## config.mk

```make
export PLATFORM = ihp-sg13g2
export DESIGN_NAME = seg7_scan_display
export DESIGN_NICKNAME = d
export VERILOG_FILES = /design/src/rtl/seg7_scan_display_pkg.sv /design/src/rtl/bin2bcd_seq.sv /design/src/rtl/seg7_scan_display.sv
export SDC_FILE = /design/constraint.sdc
export NUM_CORES = 1
export LEC_CHECK = 0
export BUFFER_PORTS_ARGS = -buffer_cell sg13g2_buf_2
export CORE_ASPECT_RATIO = 1.1
export CORE_MARGIN = 22
export CORE_UTILIZATION = 66
export CTS_BUF_LIST = sg13g2_buf_8
export DETAILED_ROUTE_END_ITERATION = 16
export GPL_TIMING_DRIVEN = 0
export PLACE_DENSITY = 0.89
export SLEW_MARGIN = 20
export SYNTH_ARGS = -nofsm -noshare
export SYNTH_HDL_FRONTEND = slang
export SYNTH_HIERARCHICAL = 1
export SYNTH_SLANG_ARGS = --single-unit
```

## constraint.sdc

```tcl
create_clock -name clk -period 2.64 [get_ports clk]
set_input_delay 0.528 -clock clk [delete_from_list [all_inputs] [get_ports clk]]
set_output_delay 0.528 -clock clk [all_outputs]
set_load 0.03 [all_outputs]
```

## src/rtl/seg7_scan_display_pkg.sv

```systemverilog
// Shared definitions for the 4-digit scanned 7-segment display.
// Latency: n/a (constants, types and a pure decode function).
// Backpressure: n/a.
// Contents: active-low segment patterns {g,f,e,d,c,b,a}, converter FSM
// state encoding, and a digit-to-segment decoder (codes >9 show a dash).
package seg7_defs;

  localparam logic [6:0] SEG_BLANK = 7'h7F;
  localparam logic [6:0] SEG_DASH  = 7'h3F;

  localparam logic [6:0] SEG_DIGIT [0:9] = '{
    7'h40, 7'h79, 7'h24, 7'h30, 7'h19,
    7'h12, 7'h02, 7'h78, 7'h00, 7'h10
  };

  typedef enum logic [1:0] {
    IDLE = 2'd0,
    CONV = 2'd1,
    LOAD = 2'd2
  } conv_state_e;

  function automatic logic [6:0] seg_decode(input logic [3:0] d);
    if (d > 4'd9) return SEG_DASH;
    return SEG_DIGIT[d];
  endfunction

endpackage

```

## src/rtl/bin2bcd_seq.sv

```systemverilog
// Sequential 8-bit binary to 3-digit BCD converter (shift-add-3).
// Latency: start -> done = 9 clks (8 shift clks in CONV, result held in LOAD).
// Backpressure: start is ignored unless IDLE; caller must not restart while busy.
// Ports: clk, reset_n (async, active-low), start (1-clk pulse), bin[7:0]
//        -> busy (CONV/LOAD), done (high for the LOAD clk), bcd[11:0] {hund,tens,ones}.
module bin2bcd_seq
  import seg7_defs::*;
(
  input  logic        clk,
  input  logic        reset_n,
  input  logic        start,
  input  logic [7:0]  bin,
  output logic        busy,
  output logic        done,
  output logic [11:0] bcd
);

  conv_state_e state_q;
  logic [19:0] sr_q;      // {hund, tens, ones, binary}
  logic [2:0]  shift_q;
  logic        busy_q;
  logic        done_q;
  logic [19:0] adj;

  // Each BCD nibble >= 5 is pre-corrected by +3 so the following shift
  // carries correctly into the next decimal digit.
  always_comb begin
    adj = sr_q;
    for (int i = 0; i < 3; i++) begin
      if (sr_q[8 + 4*i +: 4] >= 4'd5) begin
        adj[8 + 4*i +: 4] = sr_q[8 + 4*i +: 4] + 4'd3;
      end
    end
  end

  always_ff @(posedge clk or negedge reset_n) begin
    if (!reset_n) begin
      state_q <= IDLE;
      sr_q    <= '0;
      shift_q <= '0;
      busy_q  <= 1'b0;
      done_q  <= 1'b0;
    end else begin
      case (state_q)
        IDLE: begin
          if (start) begin
            sr_q    <= {12'd0, bin};
            shift_q <= '0;
            busy_q  <= 1'b1;
            state_q <= CONV;
          end
        end
        CONV: begin
          sr_q    <= {adj[18:0], 1'b0};
          shift_q <= shift_q + 3'd1;
          if (shift_q == 3'd7) begin
            done_q  <= 1'b1;
            state_q <= LOAD;
          end
        end
        LOAD: begin
          busy_q  <= 1'b0;
          done_q  <= 1'b0;
          state_q <= IDLE;
        end
        default: begin
          busy_q  <= 1'b0;
          done_q  <= 1'b0;
          state_q <= IDLE;
        end
      endcase
    end
  end

  assign busy = busy_q;
  assign done = done_q;
  assign bcd  = sr_q[19:8];

endmodule

```

## src/rtl/seg7_scan_display.sv

```systemverilog
// 4-digit multiplexed 7-segment driver: units digit plus decimal tally (0..255).
// Latency: frame tick -> new display values 10 clks; seg/an/dp follow digit_sel 1 clk after scan_tick.
// Backpressure: none; en=0 blanks the display and parks the scan at digit 0.
// Ports: clk, reset_n (async, active-low), en, count[3:0] (BCD units), tc[7:0] (binary tally)
//        -> seg[6:0] {g..a} active-low, dp active-low, an[3:0] one-hot-low, bin_busy, value_valid.
module seg7_scan_display
  import seg7_defs::*;
#(
  parameter int unsigned REFRESH_DIV = 100000,
  parameter bit          BLANK_LZ    = 1'b1
) (
  input  logic       clk,
  input  logic       reset_n,
  input  logic       en,
  input  logic [3:0] count,
  input  logic [7:0] tc,
  output logic [6:0] seg,
  output logic       dp,
  output logic [3:0] an,
  output logic       bin_busy,
  output logic       value_valid
);

  localparam int PW = 20;

  logic [PW-1:0] presc_q, presc_d;
  logic [1:0]    digit_sel_q, digit_sel_d;
  logic          scan_tick, frame_tick;

  logic [3:0]  units_snap_q;
  logic [3:0]  disp_units_q, disp_ones_q, disp_tens_q, disp_hund_q;
  logic        value_valid_q;

  logic        conv_done;
  logic [11:0] conv_bcd;

  logic [3:0]  slot_val;
  logic        slot_blank;
  logic [6:0]  seg_q, seg_d;
  logic        dp_q, dp_d;
  logic [3:0]  an_q, an_d;

  assign scan_tick  = en && (presc_q == PW'(REFRESH_DIV - 1));
  assign frame_tick = scan_tick && (digit_sel_q == 2'd3);

  always_comb begin
    presc_d     = presc_q + PW'(1);
    digit_sel_d = digit_sel_q;
    if (!en) begin
      presc_d     = '0;
      digit_sel_d = 2'd0;
    end else if (scan_tick) begin
      presc_d     = '0;
      digit_sel_d = digit_sel_q + 2'd1;
    end
  end

  // The units digit is captured with tc at the frame boundary but only
  // shown once the tally conversion lands, so both switch together.
  bin2bcd_seq u_bin2bcd (
    .clk     (clk),
    .reset_n (reset_n),
    .start   (frame_tick),
    .bin     (tc),
    .busy    (bin_busy),
    .done    (conv_done),
    .bcd     (conv_bcd)
  );

  // Output mux is driven from the next digit_sel so the registered
  // seg/an/dp line up with the digit_sel register itself.
  always_comb begin
    slot_val   = disp_units_q;
    slot_blank = 1'b0;
    dp_d       = 1'b1;
    case (digit_sel_d)
      2'd0: begin
        slot_val = disp_units_q;
        dp_d     = 1'b0;
      end
      2'd1: slot_val = disp_ones_q;
      2'd2: begin
        slot_val   = disp_tens_q;
        slot_blank = BLANK_LZ && (disp_hund_q == 4'd0) && (disp_tens_q == 4'd0);
      end
      default: begin
        slot_val   = disp_hund_q;
        slot_blank = BLANK_LZ && (disp_hund_q == 4'd0);
      end
    endcase
    an_d  = ~(4'b0001 << digit_sel_d);
    seg_d = seg_decode(slot_val);
    if (!en || slot_blank) begin
      an_d  = 4'hF;
      seg_d = SEG_BLANK;
      dp_d  = 1'b1;
    end
  end

  always_ff @(posedge clk or negedge reset_n) begin
    if (!reset_n) begin
      presc_q       <= '0;
      digit_sel_q   <= 2'd0;
      units_snap_q  <= '0;
      disp_units_q  <= '0;
      disp_ones_q   <= '0;
      disp_tens_q   <= '0;
      disp_hund_q   <= '0;
      value_valid_q <= 1'b0;
      seg_q         <= SEG_BLANK;
      dp_q          <= 1'b1;
      an_q          <= 4'hF;
    end else begin
      presc_q     <= presc_d;
      digit_sel_q <= digit_sel_d;
      if (frame_tick) begin
        units_snap_q <= count;
      end
      if (conv_done) begin
        disp_units_q  <= units_snap_q;
        disp_hund_q   <= conv_bcd[11:8];
        disp_tens_q   <= conv_bcd[7:4];
        disp_ones_q   <= conv_bcd[3:0];
        value_valid_q <= 1'b1;
      end
      seg_q <= seg_d;
      dp_q  <= dp_d;
      an_q  <= an_d;
    end
  end

  assign seg         = seg_q;
  assign dp          = dp_q;
  assign an          = an_q;
  assign value_valid = value_valid_q;

endmodule
```

## ihp-sg13g2_excerpts/config.mk

```make
# Excerpt of ihp-sg13g2/config.mk
# The design's config.mk overrides what is set with ?=.
export DONT_USE_CELLS += \
sg13g2_lgcp_1 \
sg13g2_sighold \
sg13g2_slgcp_1 \
sg13g2_dfrbp_2
export IO_PLACER_V ?= Metal2
export IO_PLACER_H ?= Metal3
export CORE_MARGIN ?= 17.5
export PLACE_DENSITY ?= 0.65
export MIN_ROUTING_LAYER    ?= Metal2
export MAX_ROUTING_LAYER    ?= Metal5
```

## ihp-sg13g2_excerpts/tech.lef

```lef
# Excerpt of ihp-sg13g2/lef/sg13g2_tech.lef
LAYER Metal1
  TYPE ROUTING ;
  DIRECTION HORIZONTAL ;
  PITCH 0.42 ;
  WIDTH 0.16 ;
END Metal1
LAYER Metal2
  TYPE ROUTING ;
  DIRECTION VERTICAL ;
  PITCH 0.48 ;
  WIDTH 0.20 ;
END Metal2
LAYER Metal3
  TYPE ROUTING ;
  DIRECTION HORIZONTAL ;
  PITCH 0.42 ;
  WIDTH 0.20 ;
END Metal3
LAYER Metal4
  TYPE ROUTING ;
  DIRECTION VERTICAL ;
  PITCH 0.48 ;
  WIDTH 0.20 ;
END Metal4
LAYER Metal5
  TYPE ROUTING ;
  DIRECTION HORIZONTAL ;
  PITCH 0.42 ;
  WIDTH 0.20 ;
END Metal5
# Excerpt of ihp-sg13g2/lef/sg13g2_stdcell.lef
SITE CoreSite
  CLASS CORE ;
  SIZE 0.48 BY 3.78 ;
END CoreSite
```

## ihp-sg13g2_excerpts/setRC.tcl

```tcl
# Excerpt of ihp-sg13g2/setRC.tcl
# Resistance in kohm and capacitance in pF, per um of wire. Final timing uses extracted values instead.
set_layer_rc -layer Metal2 -resistance 2.53519E-03 -capacitance 1.69121E-04
set_layer_rc -layer Metal3 -resistance 1.54329E-03 -capacitance 1.82832E-04
set_layer_rc -layer Metal4 -resistance 6.31424E-04 -capacitance 1.66454E-04
set_layer_rc -layer Metal5 -resistance 6.84051E-04 -capacitance 8.57431E-05
set_wire_rc -signal -resistance 2.07259E-03 -capacitance 1.73072E-04
set_wire_rc -clock -resistance 2.48603E-03 -capacitance 1.44812E-04
```

## ihp-sg13g2_excerpts/cells.lib

```liberty
/* An excerpt, not the whole library; the values are those that the flow read. Cells: for some kinds
   of gate, the type with the most instances after synthesis of run 1. It also covers part of the
   worst setup path after layout of run 1. Some of that path's arcs have their delay table, with
   only the index points near the path's slews and loads. Further tables are examples, with their
   first few index points only. Everything else is left out. */
/* ihp-sg13g2/lib/sg13g2_stdcell_typ_1p20V_25C.lib */
library (sg13g2_stdcell_typ_1p20V_25C) {
  delay_model : table_lookup;
  capacitive_load_unit (1,pf);
  leakage_power_unit : "1pW";
  time_unit : "1ns";
  voltage_unit : "1V";
  nom_temperature : 25;
  nom_voltage : 1.2;
  operating_conditions (sg13g2_stdcell_typ_1p20V_25C) {
    process : 1;
    temperature : 25;
    voltage : 1.2;
  }
  power_lut_template (POWER_7x7ds1) {
    variable_1 : input_transition_time;
    variable_2 : total_output_net_capacitance;
  }
  lu_table_template (TIMING_DELAY_7x7ds1) {
    variable_1 : input_net_transition;
    variable_2 : total_output_net_capacitance;
  }
  power_lut_template (passive_POWER_7x1ds1) {
    variable_1 : input_transition_time;
  }
  cell (sg13g2_dfrbpq_1) {
    area : 48.9888;
    cell_leakage_power : 510.516;
    pin (Q) {
      direction : "output";
      function : "IQ";
      max_capacitance : 0.3;
      timing () {
        related_pin : "CLK";
        timing_sense : non_unate;
        timing_type : rising_edge;
        cell_rise (TIMING_DELAY_7x7ds1) {
          index_1 ("0.0186, 0.0966, 0.174");
          index_2 ("0.0234, 0.039");
          values ( \
            "0.221556, 0.264872", \
            "0.259702, 0.303134", \
            "0.28525, 0.328671" \
          );
        }
      }
    }
    pin (CLK) {
      direction : "input";
      capacitance : 0.00276968;
      internal_power () {
        rise_power (passive_POWER_7x1ds1) {
          index_1 ("0.0186, 0.0966");
          values ( \
            "0.0110468, 0.0106605" \
          );
        }
      }
    }
    pin (D) {
      direction : "input";
      capacitance : 0.00141962;
    }
    pin (RESET_B) {
      direction : "input";
      capacitance : 0.00508666;
    }
    ff (IQ,IQN) {
      clear : "RESET_B'";
      clocked_on : "CLK";
      next_state : "D";
    }
  }
  cell (sg13g2_nand2_1) {
    area : 7.2576;
    cell_leakage_power : 81.2456;
    pin (Y) {
      direction : "output";
      function : "!(A*B)";
      max_capacitance : 0.3;
    }
    pin (A) {
      direction : "input";
      capacitance : 0.00288593;
    }
    pin (B) {
      direction : "input";
      capacitance : 0.00297812;
    }
  }
  cell (sg13g2_nand2_2) {
    area : 10.8864;
    pin (Y) {
      direction : "output";
      function : "!(A*B)";
      max_capacitance : 0.6;
      timing () {
        related_pin : "B";
        timing_sense : negative_unate;
        timing_type : combinational;
        cell_fall (TIMING_DELAY_7x7ds1) {
          index_1 ("0.0966, 0.174");
          index_2 ("0.001, 0.0468");
          values ( \
            "0.0573555, 0.170153", \
            "0.0707263, 0.201703" \
          );
        }
      }
    }
    pin (A) {
      direction : "input";
      capacitance : 0.00559162;
    }
    pin (B) {
      direction : "input";
      capacitance : 0.00571313;
    }
  }
  cell (sg13g2_nor2_1) {
    area : 7.2576;
    cell_leakage_power : 82.9235;
    pin (Y) {
      direction : "output";
      function : "!(A+B)";
      max_capacitance : 0.3;
    }
    pin (A) {
      direction : "input";
      capacitance : 0.00304068;
    }
    pin (B) {
      direction : "input";
      capacitance : 0.00291906;
    }
  }
  cell (sg13g2_o21ai_1) {
    area : 9.072;
    cell_leakage_power : 126.64;
    pin (Y) {
      direction : "output";
      function : "!((A1+A2)*B1)";
      max_capacitance : 0.3;
      timing () {
        related_pin : "A2";
        timing_sense : negative_unate;
        timing_type : combinational;
        cell_fall (TIMING_DELAY_7x7ds1) {
          index_1 ("0.174, 0.3294, 0.6408, 1.263");
          index_2 ("0.001, 0.0234, 0.039");
          values ( \
            "0.0752713, 0.197652, 0.26575", \
            "0.0903018, 0.244209, 0.320506", \
            "0.105905, 0.314431, 0.408094", \
            "0.119384, 0.412472, 0.536391" \
          );
        }
      }
      internal_power () {
        related_pin : "B1";
        rise_power (POWER_7x7ds1) {
          index_1 ("0.0186, 0.0966");
          index_2 ("0.001, 0.0234, 0.039");
          values ( \
            "0.00172614, 0.00224959, 0.00224182", \
            "0.00156982, 0.00200902, 0.00204874" \
          );
        }
      }
    }
    pin (A1) {
      direction : "input";
      capacitance : 0.00337155;
    }
    pin (A2) {
      direction : "input";
      capacitance : 0.0033406;
    }
    pin (B1) {
      direction : "input";
      capacitance : 0.00320963;
    }
  }
  cell (sg13g2_or3_2) {
    area : 14.5152;
    pin (X) {
      direction : "output";
      function : "(A+B+C)";
      max_capacitance : 0.6;
      timing () {
        related_pin : "A";
        timing_sense : positive_unate;
        timing_type : combinational;
        cell_fall (TIMING_DELAY_7x7ds1) {
          index_1 ("0.0966, 0.174");
          index_2 ("0.001, 0.0468");
          values ( \
            "0.194383, 0.285691", \
            "0.214708, 0.30635" \
          );
        }
      }
    }
    pin (A) {
      direction : "input";
      capacitance : 0.00258569;
    }
    pin (B) {
      direction : "input";
      capacitance : 0.00252154;
    }
    pin (C) {
      direction : "input";
      capacitance : 0.00239671;
    }
  }
}
```

# The excerpt's cells in the synthesized netlist of run 1
synth_cell_usage:
  columns: ["lib_cell", "n", "area_um2"]
  rows:
  - ["dfrbpq_1", 81, 3968.1]
  - ["nand2_1", 44, 319.3]
  - ["nor2_1", 40, 290.3]
  - ["o21ai_1", 37, 335.7]
  - ["nand2_2", 2, 21.8]
  - ["or3_2", 1, 14.5]
  - ["types not in the excerpt (28)", 228, 2603.2]
  - ["total", 433, 7552.9]

# Slew, load and delay along the final worst setup path of run 1
# Loads are pin plus wire capacitance. Wire resistance can move a delay away from a plain table lookup.
layout_path_start:
  path_kind: "flip-flop to flip-flop"
  launch_clock_arrival_ns: 0.2225
layout_path_arcs:
  columns: ["lib_cell", "pins", "edges", "input_wire_delay_ns", "input_transition_ns", "fanout", "load_pF", "cell_delay_ns"]
  rows:
  - ["dfrbpq_1", "CLK to Q", "rise to rise", 0.0000, 0.0280, 5, 0.0235, 0.2261]
  - ["and4_1", "C to X", "rise to rise", 0.0004, 0.1013, 4, 0.0204, 0.2374]
  - ["nand2_2", "B to Y", "rise to fall", 0.0003, 0.1057, 2, 0.0112, 0.0843]
  - ["buf_1", "A to X", "fall to fall", 0.0001, 0.0563, 8, 0.0369, 0.1545]
  - ["or3_2", "A to X", "fall to fall", 0.0004, 0.1196, 1, 0.0046, 0.2076]
  - ["buf_4", "A to X", "fall to fall", 0.0000, 0.0472, 3, 0.0180, 0.0879]
  - ["buf_1", "A to X", "fall to fall", 0.0002, 0.0288, 8, 0.0457, 0.1618]
  - ["nor4_2", "D to Y", "fall to rise", 0.0004, 0.1457, 6, 0.0512, 0.4086]
  - ["o21ai_1", "A2 to Y", "rise to fall", 0.0004, 0.4706, 1, 0.0058, 0.1354]
  - ["buf_4", "A to X", "fall to fall", 0.0000, 0.0955, 4, 0.0314, 0.1206]
  - ["buf_8", "A to X", "fall to fall", 0.0002, 0.0393, 3, 0.0130, 0.0771]
  - ["buf_1", "A to X", "fall to fall", 0.0001, 0.0211, 8, 0.0461, 0.1591]
  - ["o21ai_1", "A1 to Y", "fall to rise", 0.0008, 0.1469, 1, 0.0043, 0.1322]
  - ["nand2_1", "A to Y", "rise to fall", 0.0000, 0.0886, 1, 0.0019, 0.0552]
layout_path_end:
  arrival_ns: 2.4738
  required_time_ns: 2.7458
  path_slack_ns: 0.2719

==> results of run 1 <==
## state kept, by name, summed over array words and instances, names as in the netlist
| register | flops |
|---|---|
| presc_q | 20 |
| u_bin2bcd/sr_q | 20 |
| seg | 7 |
| disp_hund_q | 4 |
| disp_ones_q | 4 |
| disp_tens_q | 4 |
| disp_units_q | 4 |
| units_snap_q | 4 |
| an | 3 |
| u_bin2bcd/shift_q | 3 |
| digit_sel_q | 2 |
| u_bin2bcd/state_q | 2 |
| dp | 1 |
| u_bin2bcd/busy | 1 |
| u_bin2bcd/done | 1 |
| value_valid | 1 |
## layer usage
layer / GRT usage / part of all wire
Metal5: 0 / 0.00070
Metal2: 0.226 / 0.54
Metal3: 0.114 / 0.41
Metal4: 0.000832 / 0.051
## layout by cell type (no fill, tap or decap), types with 3 or more instances in the layout
cell type	Yosys	final
and2_1	14	14
inv_1	28	43
nor3_1	9	9
a22oi_1	12	12
nand2b_1	9	9
mux2_1	26	26
nor2_1	40	40
nand3_1	13	13
xnor2_1	11	11
nand4_1	6	6
and4_1	5	5
buf_2	1	29
a221oi_1	8	8
and3_1	3	3
nand2_1	44	44
buf_8	5	22
dfrbpq_1	81	81
or2_1	5	5
a21o_1	4	4
nor2b_1	5	5
buf_4	4	4
a21oi_1	24	24
xor2_1	10	10
o21ai_1	37	37
nor4_1	6	6
buf_1	10	43
## stage by stage
| stage | instances | instance area [um2] | power [W] | utilization |
|---|---|---|---|---|
| finish | 526 | 8530 | 0.00252 | 0.765 |
| global route | 526 | 8530 | 0.00258 | 0.765 |
| CTS | 526 | 8530 | 0.00253 | 0.765 |
| detailed placement | 494 | 8050 | 0.00173 | 0.721 |
| global placement | 461 | 7810 | 0.00172 | 0.700 |
| floorplan | 433 | 7550 | 0.00169 | - |
## power breakdown
| group | internal, W | switching, W |
|---|---|---|
| Combinational | 0.0000196 | 0.0000392 |
| Sequential | 0.00165 | 0.00000419 |
| Clock | 0.000485 | 0.000318 |
## final timing paths
kind / to / depth (start not counted) / slack, ns
max in group asynchronous: digit_sel_q[0] / 4 / 1.49
hold / removal: u_bin2bcd/sr_q[5] / 2 / 0.29
hold reg to reg: u_bin2bcd/sr_q[5] / 2 / 0.29
setup reg to reg: u_bin2bcd/sr_q[19] / 13 / 0.27
min in group asynchronous: u_bin2bcd/sr_q[19] / 3 / 0.75
setup / recovery: u_bin2bcd/sr_q[19] / 13 / 0.27
## tightest hold or removal path, cell delays in order, from the launching register on
cell      delay [ns]
dfrbpq_1        0.18
nand2_1         0.04
o21ai_1         0.04
## kinds of logic (layout without fill, tap and decap cells)
kind of cell / after synthesis / after routing / synth area share
AOI/OAI and AO/OA: 85 / 85 / 0.113
muxes: 28 / 28 / 0.0677
xor gates and xnor gates: 21 / 21 / 0.0404
and+or+nand+nor: 170 / 170 / 0.200
DFF: 81 / 81 / 0.525
buffers and inverters: 48 / 141 / 0.0543
## area by class of cell
class / count / area share
multi-input cells: 304 / 0.372
clock buffers: 17 / 0.0470
plain buffers: 20 / 0.0302
inverters: 28 / 0.0179
clock inverters: 15 / 0.00957
flip-flops and latches: 81 / 0.465
repair buffers: 61 / 0.0579
==> flow_summary.yaml, run 1 <==
global_route:
  grt_max_degree: 17
  grt.total_usage: 0.0813
  antenna_found_initial: 0
  grt_pass1_wl_mm: 21.0
  overflow: 0
  grt_pass1_vias: 3310
outcome:
  violations: "fanout limit"
  status: "finished with violations"
placed_design:
  numPortBuffers: 28
  hpwl_mm: 9.66
  globalplace.congestion: 0.497
  dp_slack_ns: 0.308
critical_path:
  path_delay_family: "simple AND/OR/NAND/NOR gates"
  crit_top_cell: "buf_1"
  cp.required_ns: 2.75
  worst-path-buf-inv: 6
  crit_type: "flip-flop to flip-flop"
  critPathSlowestCell: "nor4_2"
  r2r-start: "presc_q[0]"
  endpoint_kind: "flip-flop"
  cp.arrival_ns: 2.47
  crit_fanout: 8
  critPathLaunchType: "flip-flop"
  path_cells: "and4_1, nand2_2, buf_1, or3_2, buf_4, buf_1, nor4_2, o21ai_1, buf_4, buf_8, buf_1, o21ai_1, nand2_1"
  slowest_delay_ns: 0.41
  crit_start: "presc_q[0]"
logic_synthesis:
  synth-seq-cells: 81
  avgSynthCellArea_um2: 17.4
  yosys-top-cells-count: "81 x dfrbpq_1, 44 x nand2_1, 40 x nor2_1, 37 x o21ai_1, 28 x inv_1"
  synth_most_common_cell: "dfrbpq_1"
  netlist_area_mm2: 0.00755
  synthesis.nets: 448
  synth_top_area_frac: 0.525
  synth_ff_type: "dfrbpq_1"
  yosysUniqueCellTypes: 34
  synth_warnings: 4
  ys_seq_area_frac: 0.525
  netlist_instances: 433
  yosysTopAreaCell: "dfrbpq_1"
  ys_top_cells_by_area: "dfrbpq_1 53%, mux2_1 6.2%, o21ai_1 4.4%"
timing:
  worst_pin_slew_ns: 0.471
  rsz0062_at_grt: "no"
  max_freq_mhz: 422
  min_period_over_period: 0.897
  setup-tns-final_ns: 0
  fin_ws_ns: 0.272
  finalCriticalPeriod_ns: 2.37
  slew_viol_final: 0
  finalClockSkew_ns: 0.00473
  hold_viol_final: 0
  fanout_violations: 1
  setup_violations: 0
  whs_ns: 0.291
  relSlewSlack: 0.812
floorplanning:
  chipWidth_um: 146
  nWellTaps: 0
  pin_count: 29
  die_area_mm2: 0.0228
  die_h_um: 156
  start_util: 0.677
  num_rows: 29
  design.core.area_mm2: 0.0112
final_layout:
  fill_cells: 436
  drive_above_1_share: 0.124
  seqCellArea_mm2: 0.00397
  antenna_cells: 0
  multi_input_area_mm2: 0.00318
  nets: 528
  areaGrowthSynthToFinish_pct: 12.9
routing:
  first_pass_iters: 5
  wirelength_metal2_mm: 6.95
  routed_via_density: 6.53
  initialDrtViolationCount: 298
  num_vias: 3436
  ant_nets: 0
  wl_per_cell_um: 24.6
  wl_metal4_um: 665
  drt_wl_total_mm: 12.9
  wl_metal3_mm: 5.32
  post-route-drc-count: 0
clock_network:
  clk_pin_slew_worst_paths_ns: 0.03
  cts.sinks: 81
  clk_path_buf_depth: 2
  cts_made_buffers: 17
  cts_setup_buffers: 0
  cts_tree: "built"
  worstSkewPairLatency_ns: 0.23
  cts_resized: 0
  htreeDepth: 4
  cts-root-buf: "buf_8"
  cts-hold-fix-buffers: 0
power:
  peakVddDrop_mv: 1.73
  leakagePower_nw: 223
  p_per_area_mw_per_mm2: 295
hold_path:
  hold_path_class: "flip-flop to flip-flop"
  hold_path_startpoint: "u_bin2bcd/sr_q[5]"
flow_run:
  maxCapViolCount: 0
Note: power is estimated with default switching activity, not from simulation.
==> inputs of run 2 (changes only) <==
--- a/config.mk
+++ b/config.mk
@@ -12,7 +12,7 @@
 export CTS_BUF_LIST = sg13g2_buf_8
 export DETAILED_ROUTE_END_ITERATION = 16
 export GPL_TIMING_DRIVEN = 0
-export PLACE_DENSITY = 0.89
+export PLACE_DENSITY = 0.94
 export SLEW_MARGIN = 20
 export SYNTH_ARGS = -nofsm -noshare
 export SYNTH_HDL_FRONTEND = slang
==> flow_summary.yaml, run 2 (synthesis gave the netlist of run 1 again) <==
timing:
  relSlewSlack: 0.816
  whs_ns: 0.285
  max_freq_mhz: 425
  setup_violations: 0
  worst_pin_slew_ns: 0.461
  setup-tns-final_ns: 0
  rsz0062_at_grt: "no"
  min_period_over_period: 0.892
  fanout_violations: 1
  finalCriticalPeriod_ns: 2.36
  finalClockSkew_ns: 0.00930
  hold_viol_final: 0
  slew_viol_final: 0
floorplanning:
  chipWidth_um: 146
  design.core.area_mm2: 0.0112
  die_area_mm2: 0.0228
  nWellTaps: 0
  start_util: 0.677
  die_h_um: 156
  pin_count: 29
  num_rows: 29
final_layout:
  most-common-layout-cells: "81 x dfrbpq_1, 44 x nand2_1, 43 x inv_1, 42 x buf_1, 40 x nor2_1"
  drive_above_1_share: 0.124
  fill_cells: 430
  antenna_cells: 0
  design_area_mm2: 0.00852
  final_common_cell: "dfrbpq_1"
  final_core_util: 0.764
  nets: 527
  areaGrowthSynthToFinish_pct: 12.8
power:
  leakagePower_nw: 226
  total_power_w: 0.00252
  p_per_area_mw_per_mm2: 296
  peakVddDrop_mv: 2.39
clock_network:
  worstSkewPairLatency_ns: 0.23
  clk_pin_slew_worst_paths_ns: 0.03
  cts_made_buffers: 17
  cts_resized: 0
  cts_tree: "built"
  cts-root-buf: "buf_8"
  cts_setup_buffers: 0
  htreeDepth: 4
  cts-hold-fix-buffers: 0
  clk_path_buf_depth: 2
  cts.sinks: 81
outcome:
  status: "finished with violations"
  violations: "fanout limit"
routing:
  post-route-drc-count: 0
  wl_per_cell_um: 24.7
  ant_nets: 0
  num_vias: 3503
  drt_wl_total_mm: 13.0
  routed_via_density: 6.67
  initialDrtViolationCount: 273
  first_pass_iters: 5
critical_path:
  endpoint_kind: "flip-flop"
  crit_fanout: 8
  cp.arrival_ns: 2.46
  critPathLaunchType: "flip-flop"
  crit_type: "flip-flop to flip-flop"
  cp.required_ns: 2.75
placed_design:
  dpl_cell_area_mm2: 0.00804
  hpwl_mm: 9.95
  numPortBuffers: 28
  globalplace.congestion: 0.508
global_route:
  overflow: 0
  grt_pass1_wl_mm: 20.9
  grt.total_usage: 0.0804
  grt_max_degree: 17
  antenna_found_initial: 0
  grt_pass1_vias: 3366
hold_path:
  hold_path_class: "flip-flop to flip-flop"
flow_run:
  maxCapViolCount: 0
## run 2: final cells by class
class	instances	area, um2	area share
multi-input combinational	304	3180	0.373
inverter	28	152	0.0179
sequential	81	3970	0.466
clock inverter	15	81.6	0.00958
timing repair buffer	60	486	0.0571
clock buffer	17	401	0.0471
buffer	20	258	0.0302
## run 2: through the flow
| stage | setup slack, ns | instances |
|---|---|---|
| 6_report | 0.285 | 525 |
| 5_1_grt | 0.177 | 525 |
| 4_1_cts | 0.311 | 525 |
| 3_5_place_dp | 0.314 | 493 |
| 3_3_place_gp | 0.683 | 461 |
| 2_1_floorplan | 0.861 | 433 |
## run 2: path summary, 6_finish.rpt
kind	from	end	slack (ns)	cells after the start
setup / recovery	presc_q[0]	u_bin2bcd/sr_q[19]	0.28	13
hold / removal	u_bin2bcd/sr_q[5]	u_bin2bcd/sr_q[5]	0.29	2
setup reg to reg	presc_q[0]	u_bin2bcd/sr_q[19]	0.28	13
hold reg to reg	u_bin2bcd/sr_q[5]	u_bin2bcd/sr_q[5]	0.29	2
max in group asynchronous	reset_n	presc_q[3]	1.34	4
min in group asynchronous	reset_n	u_bin2bcd/sr_q[18]	0.72	2
## run 2: per-layer routing
metal | wire length, um | up-vias | GRT usage
Metal1 | - | 1730 | -
Metal2 | 7010 | 1625 | 0.224
Metal3 | 5180 | 146 | 0.111
Metal4 | 779 | 2 | 0.00291
Metal5 | 20 | - | 0
## run 2: worst max-delay path: stages, from the launching register on
cell      delay (ns)
dfrbpq_1        0.23
and4_1          0.25
nand2_2         0.08
buf_1           0.15
or3_2           0.21
buf_4           0.09
buf_1           0.15
nor4_2          0.39
o21ai_1         0.15
buf_4           0.12
buf_8           0.08
buf_1           0.15
o21ai_1         0.13
nand2_1         0.06
## run 2: where the power goes
part	switching, W	total (W)	internal [W]
registers	0.00000407	0.00165	0.00165
logic	0.0000397	0.0000592	0.0000194
clock network	0.000325	0.000811	0.000485
==> inputs of run 3 (changes only) <==
--- a/config.mk
+++ b/config.mk
@@ -8,11 +8,12 @@
 export BUFFER_PORTS_ARGS = -buffer_cell sg13g2_buf_2
 export CORE_ASPECT_RATIO = 1.1
 export CORE_MARGIN = 22
-export CORE_UTILIZATION = 66
-export CTS_BUF_LIST = sg13g2_buf_8
+export CORE_UTILIZATION = 64
+export CTS_BUF_LIST = sg13g2_buf_16
+export CTS_CLUSTER_SIZE = 4
 export DETAILED_ROUTE_END_ITERATION = 16
 export GPL_TIMING_DRIVEN = 0
-export PLACE_DENSITY = 0.94
+export PLACE_DENSITY = 0.92
 export SLEW_MARGIN = 20
 export SYNTH_ARGS = -nofsm -noshare
 export SYNTH_HDL_FRONTEND = slang
==> flow_summary.yaml, run 3 (synthesis gave the netlist of run 1 again) <==
outcome:
  status: "finished with violations"
  violations: "fanout limit"
routing:
  initialDrtViolationCount: 305
  post-route-drc-count: 0
  drt_wl_total_mm: 14.0
  first_pass_iters: 5
  routed_via_density: 6.73
  num_vias: 3526
  ant_nets: 0
  wl_per_cell_um: 26.7
critical_path:
  path_cells: "and4_1, nand2_2, buf_1, or3_2, buf_4, buf_1, nor4_2, o21ai_1, buf_4, buf_8, buf_1, o21ai_1, nand2_1"
  crit_top_cell: "buf_1"
  critPathLaunchType: "flip-flop"
  r2r_end: "u_bin2bcd/sr_q[15]"
  endpoint_kind: "flip-flop"
  r2r_slack_ns: 0.21
  critPathSlowestCell: "nor4_2"
  crit_fanout: 8
  slowest_delay_ns: 0.40
  cp.arrival_ns: 2.51
  cp.required_ns: 2.72
  crit_type: "flip-flop to flip-flop"
  path_delay_family: "simple AND/OR/NAND/NOR gates"
  r2r-start: "presc_q[0]"
  worst-path-buf-inv: 6
  r2r_cells: 13
clock_network:
  cts-root-buf: "buf_16"
  cts.sinks: 81
  clk_pin_slew_worst_paths_ns: 0.03
  cts_made_buffers: 17
  cts-hold-fix-buffers: 0
  htreeDepth: 4
  cts_tree: "built"
  cts_resized: 0
  worstSkewPairLatency_ns: 0.22
  clk_path_buf_depth: 2
  cts_setup_buffers: 0
timing:
  worst_pin_slew_ns: 0.458
  setup_violations: 0
  min_period_over_period: 0.919
  finalClockSkew_ns: 0.0173
  fanout_violations: 1
  setup-tns-final_ns: 0
  slew_viol_final: 0
  finalCriticalPeriod_ns: 2.43
  fin_ws_ns: 0.213
  max_freq_mhz: 412
  relSlewSlack: 0.817
  hold_viol_final: 0
  rsz0062_at_grt: "no"
floorplanning:
  start_util: 0.668
  pin_count: 29
  nWellTaps: 0
  chipWidth_um: 148
  design.core.area_mm2: 0.0113
  die_h_um: 158
  num_rows: 29
  die_area_mm2: 0.0233
final_layout:
  drive_above_1_share: 0.124
  final_common_cell: "dfrbpq_1"
  fill_cells: 425
  areaGrowthSynthToFinish_pct: 17.6
  most-common-layout-cells: "81 x dfrbpq_1, 44 x nand2_1, 43 x inv_1, 41 x buf_1, 40 x nor2_1"
  seqCellArea_mm2: 0.00397
  nets: 526
  multi_input_area_mm2: 0.00318
  antenna_cells: 0
placed_design:
  globalplace.congestion: 0.477
  numPortBuffers: 28
  dp_slack_ns: 0.272
  hpwl_mm: 9.92
global_route:
  grt.total_usage: 0.0844
  antenna_found_initial: 0
  overflow: 0
  grt_pass1_vias: 3380
  grt_pass1_wl_mm: 22.0
  grt_max_degree: 17
hold_path:
  min_to: "u_bin2bcd/sr_q[2]"
  hold_path_class: "flip-flop to flip-flop"
  hold_depth: 2
  hold_path_startpoint: "u_bin2bcd/sr_q[2]"
power:
  leakagePower_nw: 220
  p_per_area_mw_per_mm2: 346
  peakVddDrop_mv: 3.42
flow_run:
  maxCapViolCount: 0
-- run 3: cell count changes in the layout (fill, tap and decap cells not counted), sizes merged --
| cell | previous run | this run |
|---|---|---|
| buf | 97 | 96 |
-- run 3: power by group --
group	switching [W]	internal, W	total (W)
Combinational	0.0000399	0.0000192	0.0000591
Sequential	0.00000430	0.00165	0.00166
Clock	0.000414	0.000945	0.00136
Total	0.000458	0.00262	0.00308
-- run 3: layout make-up --
class | count | area share
buffer | 20 | 0.0290
clock buffer | 17 | 0.0868
clock inverter | 15 | 0.00919
inverter | 28 | 0.0172
multi-input combinational | 304 | 0.357
sequential | 81 | 0.447
timing repair buffer | 59 | 0.0539
-- run 3: worst max-delay path by stage --
stage / startpoint / end / cells after the start
after floorplan: presc_q[0] / seg[3] / 9
after global placement: presc_q[0] / seg[3] / 9
after detailed placement: presc_q[0] / u_bin2bcd/sr_q[15] / 13
after CTS: presc_q[0] / u_bin2bcd/sr_q[15] / 13
after global routing: presc_q[0] / u_bin2bcd/sr_q[15] / 13
final: presc_q[0] / u_bin2bcd/sr_q[15] / 13
-- run 3: stage by stage --
stage	instance area [um2]	hold WS [ns]	std cells	total power (W)	util
2_1_floorplan	7550	0.261	433	0.00169	-
3_3_place_gp	7810	0.271	461	0.00172	0.690
3_5_place_dp	8030	0.275	492	0.00173	0.710
4_1_cts	8890	0.284	524	0.00308	0.785
5_1_grt	8890	0.295	524	0.00315	0.785
6_report	8890	0.281	524	0.00308	0.785
-- run 3: routing by layer --
layer   track usage  vias to the layer above  wire length, um
Metal3        0.110                      164             5390
Metal1            -                     1734                -
Metal5            0                        -                0
Metal2        0.241                     1628             7590
Metal4      0.00468                        0              993
-- run 3: worst min-delay path, stage by stage (launching register included) --
cell,delay [ns]
dfrbpq_1,0.17
nand2_1,0.04
o21ai_1,0.04
